<file path="src/rtl/spi_sclk_gen.sv">
// SPI serial-clock generator: emits a burst of len SCLK periods at a programmable
// divisor in any CPOL/CPHA mode, with load/shift/sample strobes for the shift register.
//
// state  | meaning
// IDLE   | waiting for i_start_n low; cfg writes accepted; o_sclk parked at cpol
// ACTIVE | counting half periods and toggling o_sclk until edge 2*len
module spi_sclk_gen #(
    parameter int DIV_W = 8,
    parameter int LEN_W = 4
) (
    input  logic             i_clk,
    input  logic             i_rst_n,
    input  logic             i_cfg_we,
    input  logic [DIV_W-1:0] i_cfg_div,
    input  logic [LEN_W-1:0] i_cfg_len,
    input  logic             i_cfg_cpol,
    input  logic             i_cfg_cpha,
    input  logic             i_start_n,
    output logic             o_idle,
    output logic             o_sclk,
    output logic             o_load,
    output logic             o_shift,
    output logic             o_sample,
    output logic             o_done
);

    typedef enum logic {IDLE = 1'b0, ACTIVE = 1'b1} state_t;

    state_t           state_q, state_d;
    logic [DIV_W-1:0] div_q, div_eff, half_eff, half_q;
    logic [LEN_W-1:0] len_q, len_raw;
    logic [LEN_W:0]   len_eff, bits_q;
    logic             cpol_q, cpha_q, cpol_eff, cpha_eff;
    logic             cfg_take, start_go, edge_now, leading, last_edge;
    logic             sclk_d, load_d, shift_d, sample_d, idle_d, done_d;

    // A cfg write in the start cycle must shape that very burst, so the
    // incoming fields bypass the registers while IDLE.
    assign cfg_take = (state_q == IDLE) && i_cfg_we;
    assign start_go = (state_q == IDLE) && !i_start_n;
    assign div_eff  = cfg_take ? i_cfg_div  : div_q;
    assign len_raw  = cfg_take ? i_cfg_len  : len_q;
    assign cpol_eff = cfg_take ? i_cfg_cpol : cpol_q;
    assign cpha_eff = cfg_take ? i_cfg_cpha : cpha_q;

    assign half_eff = (div_eff < DIV_W'(2)) ? DIV_W'(1) : (div_eff >> 1);
    assign len_eff  = (len_raw == '0) ? {1'b1, {LEN_W{1'b0}}} : {1'b0, len_raw};

    // bits_q counts remaining SCLK periods; the edge type comes from the
    // current level, so len = 2**LEN_W fits in LEN_W+1 bits.
    assign edge_now  = (state_q == ACTIVE) && (half_q == '0);
    assign leading   = (o_sclk == cpol_q);
    assign last_edge = edge_now && !leading && (bits_q == (LEN_W+1)'(1));

    always_ff @(posedge i_clk) begin
        if (!i_rst_n) begin
            state_q <= IDLE;
        end else begin
            state_q <= state_d;
        end
    end

    always_comb begin
        state_d = state_q;
        case (state_q)
            IDLE:    if (!i_start_n) state_d = ACTIVE;
            ACTIVE:  if (last_edge)  state_d = IDLE;
            default: state_d = IDLE;
        endcase
    end

    always_comb begin
        sclk_d   = o_sclk;
        load_d   = 1'b0;
        shift_d  = 1'b0;
        sample_d = 1'b0;
        idle_d   = 1'b1;
        done_d   = 1'b0;
        case (state_q)
            IDLE: begin
                sclk_d = cpol_eff;
                load_d = !i_start_n;
                idle_d = i_start_n;
            end
            ACTIVE: begin
                idle_d = last_edge;
                done_d = last_edge;
                if (edge_now) begin
                    sclk_d = ~o_sclk;
                    if (leading) begin
                        sample_d = !cpha_q;
                        shift_d  = cpha_q;
                    end else begin
                        sample_d = cpha_q;
                        shift_d  = !cpha_q && !last_edge;
                    end
                end
            end
            default: ;
        endcase
    end

    always_ff @(posedge i_clk) begin
        if (!i_rst_n) begin
            div_q    <= DIV_W'(2);
            len_q    <= LEN_W'(8);
            cpol_q   <= 1'b0;
            cpha_q   <= 1'b0;
            half_q   <= '0;
            bits_q   <= '0;
            o_idle   <= 1'b1;
            o_sclk   <= 1'b0;
            o_load   <= 1'b0;
            o_shift  <= 1'b0;
            o_sample <= 1'b0;
            o_done   <= 1'b0;
        end else begin
            if (cfg_take) begin
                div_q  <= i_cfg_div;
                len_q  <= i_cfg_len;
                cpol_q <= i_cfg_cpol;
                cpha_q <= i_cfg_cpha;
            end
            if (start_go) begin
                half_q <= half_eff - DIV_W'(1);
                bits_q <= len_eff;
            end else if (state_q == ACTIVE) begin
                half_q <= edge_now ? (half_eff - DIV_W'(1)) : (half_q - DIV_W'(1));
                if (edge_now && !leading) begin
                    bits_q <= bits_q - (LEN_W+1)'(1);
                end
            end
            o_idle   <= idle_d;
            o_sclk   <= sclk_d;
            o_load   <= load_d;
            o_shift  <= shift_d;
            o_sample <= sample_d;
            o_done   <= done_d;
        end
    end

    logic unused_cpha;
    assign unused_cpha = cpha_eff;

endmodule

</file>
<file path="config.mk">
export PLATFORM = asap7
export DESIGN_NAME = spi_sclk_gen
export DESIGN_NICKNAME = d
export VERILOG_FILES = /design/src/rtl/spi_sclk_gen.sv
export SDC_FILE = /design/constraint.sdc
export NUM_CORES = 1
export LEC_CHECK = 0
export CAP_MARGIN = 20
export CORE_ASPECT_RATIO = 1.1
export CORE_MARGIN = 1
export CORE_UTILIZATION = 60
export CORNER = BC
export DETAILED_ROUTE_END_ITERATION = 16
export DONT_BUFFER_PORTS = 1
export GPL_TIMING_DRIVEN = 0
export PLACE_DENSITY = 0.83
export SYNTH_ARGS = -nofsm -noshare
export SYNTH_HDL_FRONTEND = slang
export SYNTH_SLANG_ARGS = --single-unit
</file>
<file path="constraint.sdc">
# times in ps, capacitances in fF
create_clock -name i_clk -period 350 [get_ports i_clk]
set_input_delay 17.5 -clock i_clk [delete_from_list [all_inputs] [get_ports i_clk]]
set_output_delay 17.5 -clock i_clk [all_outputs]
set_load 2 [all_outputs]
</file>
==> reports/metrics.yaml, run 1 <==
final_layout:
  multiInputGateArea_um2: 16.48
  finish.net_count: 258
  antenna_cells: 0
  final_layout_size_suffix_gt1_frac: 0.3610
  area_overhead_vs_synth_pct: 14.50
  fillers: 219
  final-seq-area_um2: 9.623
  final_util: 0.7046
routing:
  m3_wire_length_um: 261
  first_iter_violations: 55
  wl_per_cell_um: 1.683
  routed-wl-m4_um: 41
  highest_layer: "M5"
  detail_route.vias_per_cell: 6.686
  detail_route.drc_violations: 0
  route.final.wire_length_um: 493
  m2Wirelength_um: 175
  drt.antenna.violating_nets: 0
  first_pass_iters: 4
  num_vias: 1959
critical_path:
  critical_path.max_stage_delay_ps: 55
  critPathBufInv: 0
  critPathRequiredTime_ps: 382
  path_common_cell: "AND4x2_ASAP7_75t_R"
  critPathMaxFanout: 7
  crit_path_slowest_cell: "DFFHQNx1_ASAP7_75t_R"
  setup.worst_path.start_class: "register"
  critPathTopFamily: "simple AND/OR/NAND/NOR gates"
  critPathKind: "register to register"
  critical_path.endpoint_type: "register"
  crit_path_cell_trace: "AND4x2, AND4x2, AND3x4, AND3x1, XNOR2x2, AO22x1"
  crit_path_arrival_time_ps: 263
logic_synthesis:
  synth-warning-count: 1
  synth_top_area_cell: "DFFHQNx1_ASAP7_75t_R"
  postSynthRegisterBits: 33
  synth_area_per_cell_um2: 0.1285
  yosysTopAreaCellShare: 0.3466
  synth_area_um2: 27.76
  postSynth.asyncResetShare: 0
  netlist_instances: 216
  yosys.cell_count.top_type: "DFFHQNx1_ASAP7_75t_R"
  syn_nets: 234
  sequential_element_share_of_the_synthesized_area: 0.3466
  ys.flop_type: "DFFHQNx1_ASAP7_75t_R"
  synth_commonest_cells: "DFFHQNx1_ASAP7_75t_R (33), INVx1_ASAP7_75t_R (24), AO21x1_ASAP7_75t_R (20)"
  post_synth_num_cell_types: 34
  synth.area.top_cells: "DFFHQNx1_ASAP7_75t_R (35%), AO21x1_ASAP7_75t_R (6.3%), AND2x2_ASAP7_75t_R (5.7%)"
clocking:
  clock-root-buffer: "BUFx2_ASAP7_75t_R"
  setup_repair_bufs_after_cts: 0
  clockBufferDepth: 2
  cts_tree: "built"
  cts.clk_slew.worst_paths_ps: 24
  numCtsBuffers: 5
  numClockSinks: 33
  postCtsResizedCells: 0
  clock_latency_ps: 39
  cts.htree.levels: 2
sta:
  final_count_of_hold_timing_violations: 0
  worst_slew_margin_rel: 0.8408
  finalClockSkew_ps: 3.964
  total_negative_setup_slack_ps: 0
  tightestPinTransition_ps: 50.95
  number_of_pins_exceeding_their_max_slew_limit_in_the_final_report: 0
  fmax_ghz: 4.328
  setup_viol_count_final: 0
  rsz0062_at_grt: "no"
  fin_crit_sh: 0.6602
  min_period_ps: 231.1
global_route:
  wire_length_of_the_first_global_routing_pass_um: 800
  globalRoute.totalOverflow: 0
  grtUsageTotal: 0.08211
  pin_count_of_the_biggest_net_entering_global_routing: 12
  via_count_of_the_first_global_routing_pass: 1880
die:
  io_pins: 24
  die-height_um: 9.134
  floorplan.initialDensity: 0.6154
  die_area_um2: 77.50
  placementRows: 26
  core_region_area_um2: 45.11
  die_width_um: 8.485
place:
  dpl.hpwl_um: 365.8
  gp_congestion: 0.5173
  port_buffers: 0
power_and_ir_drop:
  worst_ir_drop_vdd_mv: 3.394
  power-per-cell-area_nw_per_um2: 14610
  power_leakage_nw: 19.36
status:
  run_status: "finished clean"
run:
  max_cap_viol_count: 0
hold_path:
  holdCritPathClass: "input pin to register"
==> worst paths after layout <==
kind | from | end | slack, ps | depth (start not counted)
min reg2reg | len_q[3]$_SDFF_PN1_ | len_q[3]$_SDFF_PN1_ | 47 | 2
max | half_q[0]$_SDFFE_PN0P_ | bits_q[2]$_SDFFE_PN0P_ | 119 | 6
min | i_cfg_div[5] | div_q[5]$_SDFF_PN0_ | 3 | 4
max reg2reg | half_q[0]$_SDFFE_PN0P_ | bits_q[2]$_SDFFE_PN0P_ | 119 | 6
==> worst register-to-register path: stages (launching register included) <==
cell and delay (ps):
DFFHQNx1_ASAP7_75t_R 55, AND4x2_ASAP7_75t_R 41, AND4x2_ASAP7_75t_R 39, AND3x4_ASAP7_75t_R 29, AND3x1_ASAP7_75t_R 24, XNOR2x2_ASAP7_75t_R 23, AO22x1_ASAP7_75t_R 15
==> power by group <==
part           internal, W  total [W]  switching (W)
registers         0.000162   0.000177      0.0000152
clock network    0.0000956   0.000149      0.0000531
logic            0.0000740   0.000138      0.0000645
==> cell families (layout without fill, tap and decap cells) <==
kind of cell,count (synthesis),after routing,synth area share
XOR/XNOR,9,9,0.05200
buffers and inverters,31,56,0.05987
flip-flops,33,33,0.3466
AND/OR/NAND/NOR,81,81,0.2847
AO/OA/AOI/OAI,62,62,0.2568
==> flip-flops by register name (all words and copies together), names as in the netlist, 4 cells and up <==
register,cells
bits_q,5
len_q,4
half_q,8
div_q,7
==> stage by stage <==
| step | hold WS (ps) | instance area, um^2 | power (W) | std cells | worst slack [ps] |
|---|---|---|---|---|---|
| final | 3.001 | 31.78 | 0.0004643 | 293 | 118.9 |
| after global routing | 2.990 | 31.78 | 0.0004740 | 293 | 114.7 |
| after CTS | 0.2811 | 31.71 | 0.0004631 | 292 | 122.0 |
| after detailed placement | 22.92 | 29.28 | 0.0003149 | 268 | 120.3 |
| after global placement | 22.81 | 29.28 | 0.0003135 | 268 | 120.9 |
| after floorplan | 20.26 | 27.76 | 0.0003040 | 216 | 130.9 |
==> layout by cell type (no fill, tap or decap) <==
| cell type | count |
|---|---|
| AO22x1_ASAP7_75t_R | 2 |
| BUFx24_ASAP7_75t_R | 1 |
| AND4x2_ASAP7_75t_R | 5 |
| AO221x2_ASAP7_75t_R | 1 |
| NOR2x1_ASAP7_75t_R | 12 |
| BUFx3_ASAP7_75t_R | 2 |
| AND3x1_ASAP7_75t_R | 13 |
| AND5x1_ASAP7_75t_R | 3 |
| BUFx12_ASAP7_75t_R | 2 |
| AOI221x1_ASAP7_75t_R | 1 |
| AO21x1_ASAP7_75t_R | 20 |
| OR3x1_ASAP7_75t_R | 7 |
| OA222x2_ASAP7_75t_R | 1 |
| DFFHQNx1_ASAP7_75t_R | 33 |
| BUFx6f_ASAP7_75t_R | 1 |
| NAND2x1_ASAP7_75t_R | 13 |
| AOI21x1_ASAP7_75t_R | 8 |
| XNOR2x2_ASAP7_75t_R | 8 |
| NAND3x1_ASAP7_75t_R | 3 |
| AO33x2_ASAP7_75t_R | 1 |
| OA21x2_ASAP7_75t_R | 8 |
| OA211x2_ASAP7_75t_R | 7 |
| BUFx2_ASAP7_75t_R | 26 |
| AND4x1_ASAP7_75t_R | 2 |
| AO222x2_ASAP7_75t_R | 1 |
| XOR2x2_ASAP7_75t_R | 1 |
| OAI21x1_ASAP7_75t_R | 5 |
| NAND2x2_ASAP7_75t_R | 1 |
| AO32x1_ASAP7_75t_R | 4 |
| INVx1_ASAP7_75t_R | 24 |
| AND2x2_ASAP7_75t_R | 18 |
| AOI211x1_ASAP7_75t_R | 1 |
| OR4x1_ASAP7_75t_R | 1 |
| AND3x4_ASAP7_75t_R | 1 |
| NOR3x1_ASAP7_75t_R | 2 |
| AO31x2_ASAP7_75t_R | 2 |
==> what timing repair did <==
action                                 in CTS  in global routing
endpoints found under the hold margin      22                  2
hold buffers                               16                  1
setup endpoints to repair                   0                  0
==> layer usage <==
| layer | vias to the layer above | GRT usage |
|---|---|---|
| M1 | 810 | - |
| M2 | 1038 | 0.1595 |
| M3 | 96 | 0.1762 |
| M4 | 15 | 0.03437 |
| M5 | 0 | 0.02652 |
| M6 | 0 | 0 |
| M7 | - | 0 |
==> final cells by class <==
| class | instances | share of cell area |
|---|---|---|
| Inverter | 24 | 0.03303 |
| Timing Repair Buffer | 17 | 0.03899 |
| Sequential cell | 33 | 0.3028 |
| Buffer | 7 | 0.01927 |
| Tap cell | 52 | 0.04771 |
| Multi-Input combinational cell | 152 | 0.5183 |
| Clock buffer | 8 | 0.03991 |
Note: power is estimated with default switching activity, not from simulation.
==> inputs of run 2 (changes only) <==
- CORE_UTILIZATION: 60 -> 56
- PLACE_DENSITY: 0.83 -> 0.82
- clock period: 350 -> 200 ps (I/O delays scaled with it)
==> run 2 against run 1 <==
Net effect:
- the flow now finishes with violations (negative setup slack)
- via count grew 9.3%
- global-route usage grew 0.14 points
- combinational power grew 120%
- non-clock buffer count grew 32
- final area grew 8.5%
- power grew 61%
- critical endpoint is now half_q[4]$_SDFFE_PN0P_
==> reports/metrics.yaml, run 2 (same netlist as run 1, synthesis figures left out) <==
routing:
  detail_route.drc_violations: 0  # unchanged
  routed-wl-m4_um: 54  # +32%
  wl_per_cell_um: 1.651  # -1.9%
  m3_wire_length_um: 272  # +4.2%
  detail_route.vias_per_cell: 6.550  # -2.0%
  first_iter_violations: 36  # -35%
  route.final.wire_length_um: 540  # +9.5%
  m2Wirelength_um: 199  # +14%
  num_vias: 2142  # +9.3%
  drt.antenna.violating_nets: 0  # unchanged
  first_pass_iters: 4  # unchanged
status:
  violations: "negative setup slack"
  run_status: "complete, but fails checks"
place:
  place_ws_ps: -26.05  # -146.3 ps
  dpl.hpwl_um: 362.7  # -0.85%
  port_buffers: 0  # unchanged
  gp_congestion: 0.5094  # -1.5%
  post-place-cells: 270  # +0.75%
critical_path:
  setup.worst_path.start_class: "register"
  critPathMaxFanout: 8  # +1
  crit_path_arrival_time_ps: 238  # -25 ps
  critical_path.endpoint_type: "register"
  critPathKind: "register to register"
  critPathRequiredTime_ps: 228  # -154 ps
clocking:
  clockBufferDepth: 2  # unchanged
  numCtsBuffers: 5  # unchanged
  cts.htree.levels: 2  # unchanged
  cts_tree: "built"
  cts.clk_slew.worst_paths_ps: 24  # about the same
  numClockSinks: 33  # unchanged
  clock-root-buffer: "BUFx2_ASAP7_75t_R"
  clock_latency_ps: 38  # about the same
sta:
  finalClockSkew_ps: 3.283  # -0.6807 ps
  rsz0062_at_grt: "yes"
  fin_crit_sh: 1.048  # +0.3880
  number_of_pins_exceeding_their_max_slew_limit_in_the_final_report: 0  # unchanged
  fmax_ghz: 4.770  # +10%
  setup_viol_count_final: 5  # +5
  finalWorstSetupSlack_ps: -9.630  # -128.6 ps
  worst_slew_margin_rel: 0.8370  # -0.003787
  min_period_ps: 209.6  # -21.44 ps
  tightestPinTransition_ps: 52.16  # +1.212 ps
  final_count_of_hold_timing_violations: 0  # unchanged
die:
  die_area_um2: 81.76  # +5.5%
  placementRows: 27  # +3.8%
  io_pins: 24  # unchanged
  core_region_area_um2: 48.42  # +7.3%
  die_width_um: 8.713  # +2.7%
  die-height_um: 9.384  # +2.7%
  floorplan.initialDensity: 0.5733  # -0.04205
final_layout:
  registers_with_the_most_flip_flops: "half_q: 8 flops, div_q: 7 flops, bits_q: 5 flops"
  fillers: 233  # +6.4%
  antenna_cells: 0  # unchanged
  layout_commonest_cell: "BUFx2_ASAP7_75t_R"
  area_overhead_vs_synth_pct: 24.21
  final-seq-area_um2: 9.637  # +0.15%
  top_register: "half_q"
  stdcell_count: 327  # +12%
  multiInputGateArea_um2: 17.00  # +3.2%
  layout_common_cells: "BUFx2_ASAP7_75t_R (41), DFFHQNx1_ASAP7_75t_R (32), INVx1_ASAP7_75t_R (24)"
  finish.net_count: 290  # +12%
  final_layout_size_suffix_gt1_frac: 0.4615  # +0.1005
  max_reg_flops: 8  # unchanged
global_route:
  grtUsageTotal: 0.08354  # +0.001432
  pin_count_of_the_biggest_net_entering_global_routing: 11  # -1
  via_count_of_the_first_global_routing_pass: 2027  # +7.8%
  globalRoute.totalOverflow: 0  # unchanged
  wire_length_of_the_first_global_routing_pass_um: 889  # +11%
run:
  max_cap_viol_count: 0  # unchanged
hold_path:
  holdCritPathClass: "input pin to register"
power_and_ir_drop:
  power_leakage_nw: 21.56  # +11%
  power-per-cell-area_nw_per_um2: 21670  # +48%
  worst_ir_drop_vdd_mv: 3.672  # +8.2%
run 2: area by class of cell:
| type | count | share of cell area |
|---|---|---|
| flip-flops and latches | 33 | 0.2795 |
| multi-input cells | 152 | 0.4930 |
| repair buffers | 49 | 0.1154 |
| inverters | 24 | 0.03044 |
| clock inverters | 1 | 0.002114 |
| plain buffers | 7 | 0.01776 |
| well taps | 54 | 0.04567 |
| clock buffers | 7 | 0.01607 |
run 2: worst paths after layout:
check | startpoint | endpoint | slack [ps] | cells past startpoint
max | state_q$_SDFF_PN0_ | half_q[4]$_SDFFE_PN0P_ | -10 | 8
min | i_cfg_div[4] | div_q[4]$_SDFF_PN0_ | 1 | 3
max reg2reg | state_q$_SDFF_PN0_ | half_q[4]$_SDFFE_PN0P_ | -10 | 8
min reg2reg | len_q[1]$_SDFF_PN0_ | len_q[1]$_SDFF_PN0_ | 50 | 2
run 2: what timing repair did:
action / CTS / global route
gates resized for setup: 6 / 3
endpoints found under the hold margin: 30 / 0
hold buffers: 31 / 0
pin swaps: 7 / 3
setup buffers: 11 / 7
endpoints found under the setup margin: 12 / 11
run 2: per-layer routing:
metal  vias up  global-route usage  part of all wire
M7           -                   0                 0
M6           0                   0                 0
M5           0             0.02101             0.024
M4          16             0.03148              0.10
M3         120              0.1830              0.50
M2        1134              0.1677              0.37
M1         872                   -                 -
run 2: report_power, final:
part           internal, W  total, W  leakage [nW]  switching (W)
clock            0.0000547  0.000142         0.397      0.0000869
combinational     0.000168  0.000298          15.9       0.000129
sequential        0.000284  0.000308          5.31      0.0000240
run 2: critical path, cell delays in order (launching register included):
cell,delay [ps]
DFFHQNx1_ASAP7_75t_R,38
BUFx3_ASAP7_75t_R,18
NAND2x2_ASAP7_75t_R,18
BUFx6f_ASAP7_75t_R,20
NAND3x2_ASAP7_75t_R,8
AO222x2_ASAP7_75t_R,38
AO31x2_ASAP7_75t_R,16
AO33x2_ASAP7_75t_R,28
AOI221x1_ASAP7_75t_R,11
run 2: per-stage QoR:
stage	TNS [ps]	util	hold WS (ps)	power [W]	instance area, um^2
floorplan	-62.84	-	12.76	0.0005320	27.76
global placement	-156.8	0.6058	16.00	0.0005484	29.34
detailed placement	-164.0	0.6058	15.78	0.0005506	29.34
CTS	-15.86	0.6953	0.1145	0.0007267	33.67
global route	-60.36	0.7121	0.4999	0.0007676	34.48
finish	-30.29	0.7121	1.123	0.0007471	34.48
==> inputs of run 3 (changes only) <==
--- a/config.mk
+++ b/config.mk
@@ -8,5 +8,5 @@
 export CAP_MARGIN = 20
 export CORE_ASPECT_RATIO = 1.1
-export CORE_MARGIN = 1
+export CORE_MARGIN = 1.2
 export CORE_UTILIZATION = 56
 export CORNER = BC
==> constraint.sdc (replaced) <==
# times in ps, capacitances in fF
create_clock -name i_clk -period 200 [get_ports i_clk]
set_input_delay 20 -clock i_clk [delete_from_list [all_inputs] [get_ports i_clk]]
set_output_delay 20 -clock i_clk [all_outputs]
set_load 2 [all_outputs]
==> run 3 against run 2 <==
Net effect:
- the flow still finishes with violations (negative setup slack)
- register-to-register slack lost 2 ps
- non-clock buffer count shrank 12
- worst setup slack lost 1.7 ps
- maximum frequency shrank 0.79%
- global-route usage shrank 0.82 points
- power shrank 1.6%
- final area shrank 3.1%
- via count shrank 1.7%
- die area grew 9.0%
- critical path type unchanged
- critical endpoint unchanged
- largest power group unchanged
==> reports/metrics.yaml, run 3 (same netlist as run 1, synthesis figures left out) <==
routing:
  detail_route.drc_violations: 0  # unchanged
  first_iter_violations: 30  # -17%
  first_pass_iters: 3  # -1
  routed-wl-m4_um: 60  # +11%
  drt.antenna.violating_nets: 0  # unchanged
  m2Wirelength_um: 200  # +0.50%
  detail_route.vias_per_cell: 6.728  # +2.7%
  num_vias: 2106  # -1.7%
  wl_per_cell_um: 1.690  # +2.3%
  m3_wire_length_um: 255  # -6.3%
  route.final.wire_length_um: 529  # -2.0%
critical_path:
  critPathMaxFanout: 6  # -2
  setup.worst_path.start_class: "register"
  critPathKind: "register to register"
  crit_path_slowest_cell: "DFFHQNx1_ASAP7_75t_R"
  critical_path.endpoint_type: "register"
  crit_path_cell_trace: "BUFx3, NAND2x2, BUFx6f, OR3x1, AO222x2, AO31x2, AO33x2, AOI221x1"
  crit_path_arrival_time_ps: 236  # about the same
  critPathTopFamily: "compound AO/OA/AOI/OAI gates"
  critical_path.max_stage_delay_ps: 39  # about the same
  critPathRequiredTime_ps: 225  # -3 ps
  critPathBufInv: 2  # unchanged
sta:
  tightestPinTransition_ps: 48.70  # -3.456 ps
  rsz0062_at_grt: "yes"
  fin_crit_sh: 1.056  # +0.008328
  number_of_pins_exceeding_their_max_slew_limit_in_the_final_report: 0  # unchanged
  finalClockSkew_ps: 2.933  # -0.3497 ps
  min_period_ps: 211.3  # +1.666 ps
  fmax_ghz: 4.733  # -0.79%
  setup_viol_count_final: 5  # unchanged
  worst_slew_margin_rel: 0.8478  # +0.01080
  finalWorstSetupSlack_ps: -11.30  # -1.666 ps
  final_count_of_hold_timing_violations: 0  # unchanged
  total_negative_setup_slack_ps: -28.53  # +1.767 ps
die:
  core_region_area_um2: 46.63  # -3.7%
  die_width_um: 9.113  # +4.6%
  die_area_um2: 89.16  # +9.0%
  floorplan.initialDensity: 0.5954  # +0.02205
  placementRows: 26  # -3.7%
  io_pins: 24  # unchanged
  die-height_um: 9.784  # +4.3%
clocking:
  clock_latency_ps: 37  # about the same
  cts.clk_slew.worst_paths_ps: 24  # about the same
  cts.htree.levels: 2  # unchanged
  cts_tree: "built"
  clockBufferDepth: 2  # unchanged
  clock-root-buffer: "BUFx2_ASAP7_75t_R"
  numCtsBuffers: 5  # unchanged
  numClockSinks: 33  # unchanged
final_layout:
  layout_common_cells: "DFFHQNx1_ASAP7_75t_R (32), BUFx2_ASAP7_75t_R (28), INVx1_ASAP7_75t_R (24)"
  final_util: 0.7164  # +0.004250
  registers_with_the_most_flip_flops: "half_q: 8 flops, div_q: 7 flops, bits_q: 5 flops"
  top_register: "half_q"
  fillers: 232  # -0.43%
  finish.net_count: 278  # -4.1%
  final_layout_size_suffix_gt1_frac: 0.4253  # -0.03625
  area_overhead_vs_synth_pct: 20.33
  antenna_cells: 0  # unchanged
  layout_commonest_cell: "DFFHQNx1_ASAP7_75t_R"
  max_reg_flops: 8  # unchanged
global_route:
  wire_length_of_the_first_global_routing_pass_um: 872  # -1.9%
  via_count_of_the_first_global_routing_pass: 1937  # -4.4%
  pin_count_of_the_biggest_net_entering_global_routing: 11  # unchanged
  globalRoute.totalOverflow: 0  # unchanged
  grtUsageTotal: 0.07533  # -0.008207
status:
  violations: "negative setup slack"
  run_status: "complete, but fails checks"
power_and_ir_drop:
  power-per-cell-area_nw_per_um2: 22000  # +1.5%
  worst_ir_drop_vdd_mv: 4.586  # +25%
  power_leakage_nw: 21.03  # -2.4%
place:
  dpl.hpwl_um: 362.3  # -0.11%
  place_ws_ps: -25.63  # +0.4185 ps
  gp_congestion: 0.4882  # -4.2%
  port_buffers: 0  # unchanged
run:
  max_cap_viol_count: 0  # unchanged
hold_path:
  holdCritPathClass: "input pin to register"
run 3: changes by cell type in the layout (fill, tap and decap cells not counted), sizes merged:
cell | before | now
BUF | 63 | 51
run 3: cell type report:
class                   count  area (um^2)  area share
flip-flops and latches     33        9.637      0.2885
plain buffers               7       0.6707     0.02008
multi-input cells         152        16.69      0.4998
inverters                  24        1.050     0.03143
clock buffers               7       0.5540     0.01659
repair buffers             37        3.208     0.09603
well taps                  52        1.516     0.04539
clock inverters             1      0.07290    0.002182
run 3: path summary, 6_finish.rpt:
kind                                               end           startpoint  cells after the start  slack, ps
worst max register to register  half_q[4]$_SDFFE_PN0P_   state_q$_SDFF_PN0_                      8        -11
worst min register to register     len_q[3]$_SDFF_PN1_  len_q[3]$_SDFF_PN1_                      2         47
worst max-delay path            half_q[4]$_SDFFE_PN0P_   state_q$_SDFF_PN0_                      8        -11
worst min-delay path               div_q[5]$_SDFF_PN0_              i_rst_n                      2          1
run 3: metal layers:
layer	part of all wire	track usage	vias to the layer above
M3	0.48	0.1441	127
M5	0.025	0.01671	0
M4	0.11	0.03432	14
M6	0	0	0
M2	0.38	0.1728	1116
M1	-	-	849
M7	0	0	-
run 3: power breakdown:
| part | internal, W | switching, W |
|---|---|---|
| logic | 0.000161 | 0.000125 |
| clock network | 0.0000548 | 0.0000874 |
| registers | 0.000284 | 0.0000224 |
run 3: per-stage QoR:
| step | instance area [um^2] | power, W | cells | hold WS, ps |
|---|---|---|---|---|
| finish | 33.40 | 0.0007349 | 313 | 1.231 |
| global route | 33.40 | 0.0007566 | 313 | 0.1793 |
| CTS | 32.43 | 0.0007212 | 303 | 0.2959 |
| detailed placement | 29.28 | 0.0005502 | 268 | 26.05 |
| global placement | 29.28 | 0.0005485 | 268 | 25.90 |
| floorplan | 27.76 | 0.0005320 | 216 | 22.76 |
run 3: repair_timing:
item                                   in CTS  in global routing
endpoints found under the hold margin      16                  2
cloned                                      0                  0
setup endpoints to repair                  11                  8
hold buffers                               16                  2
gates resized for setup                     3                  4
setup buffers                              11                  8
pin swaps                                   4                  7
run 3: worst reg2reg max path, stage delays in order, from the launching register on:
cell and delay, ps:
DFFHQNx1_ASAP7_75t_R 39, BUFx3_ASAP7_75t_R 18, NAND2x2_ASAP7_75t_R 16, BUFx6f_ASAP7_75t_R 17, OR3x1_ASAP7_75t_R 20, AO222x2_ASAP7_75t_R 35
AO31x2_ASAP7_75t_R 17, AO33x2_ASAP7_75t_R 28, AOI221x1_ASAP7_75t_R 11
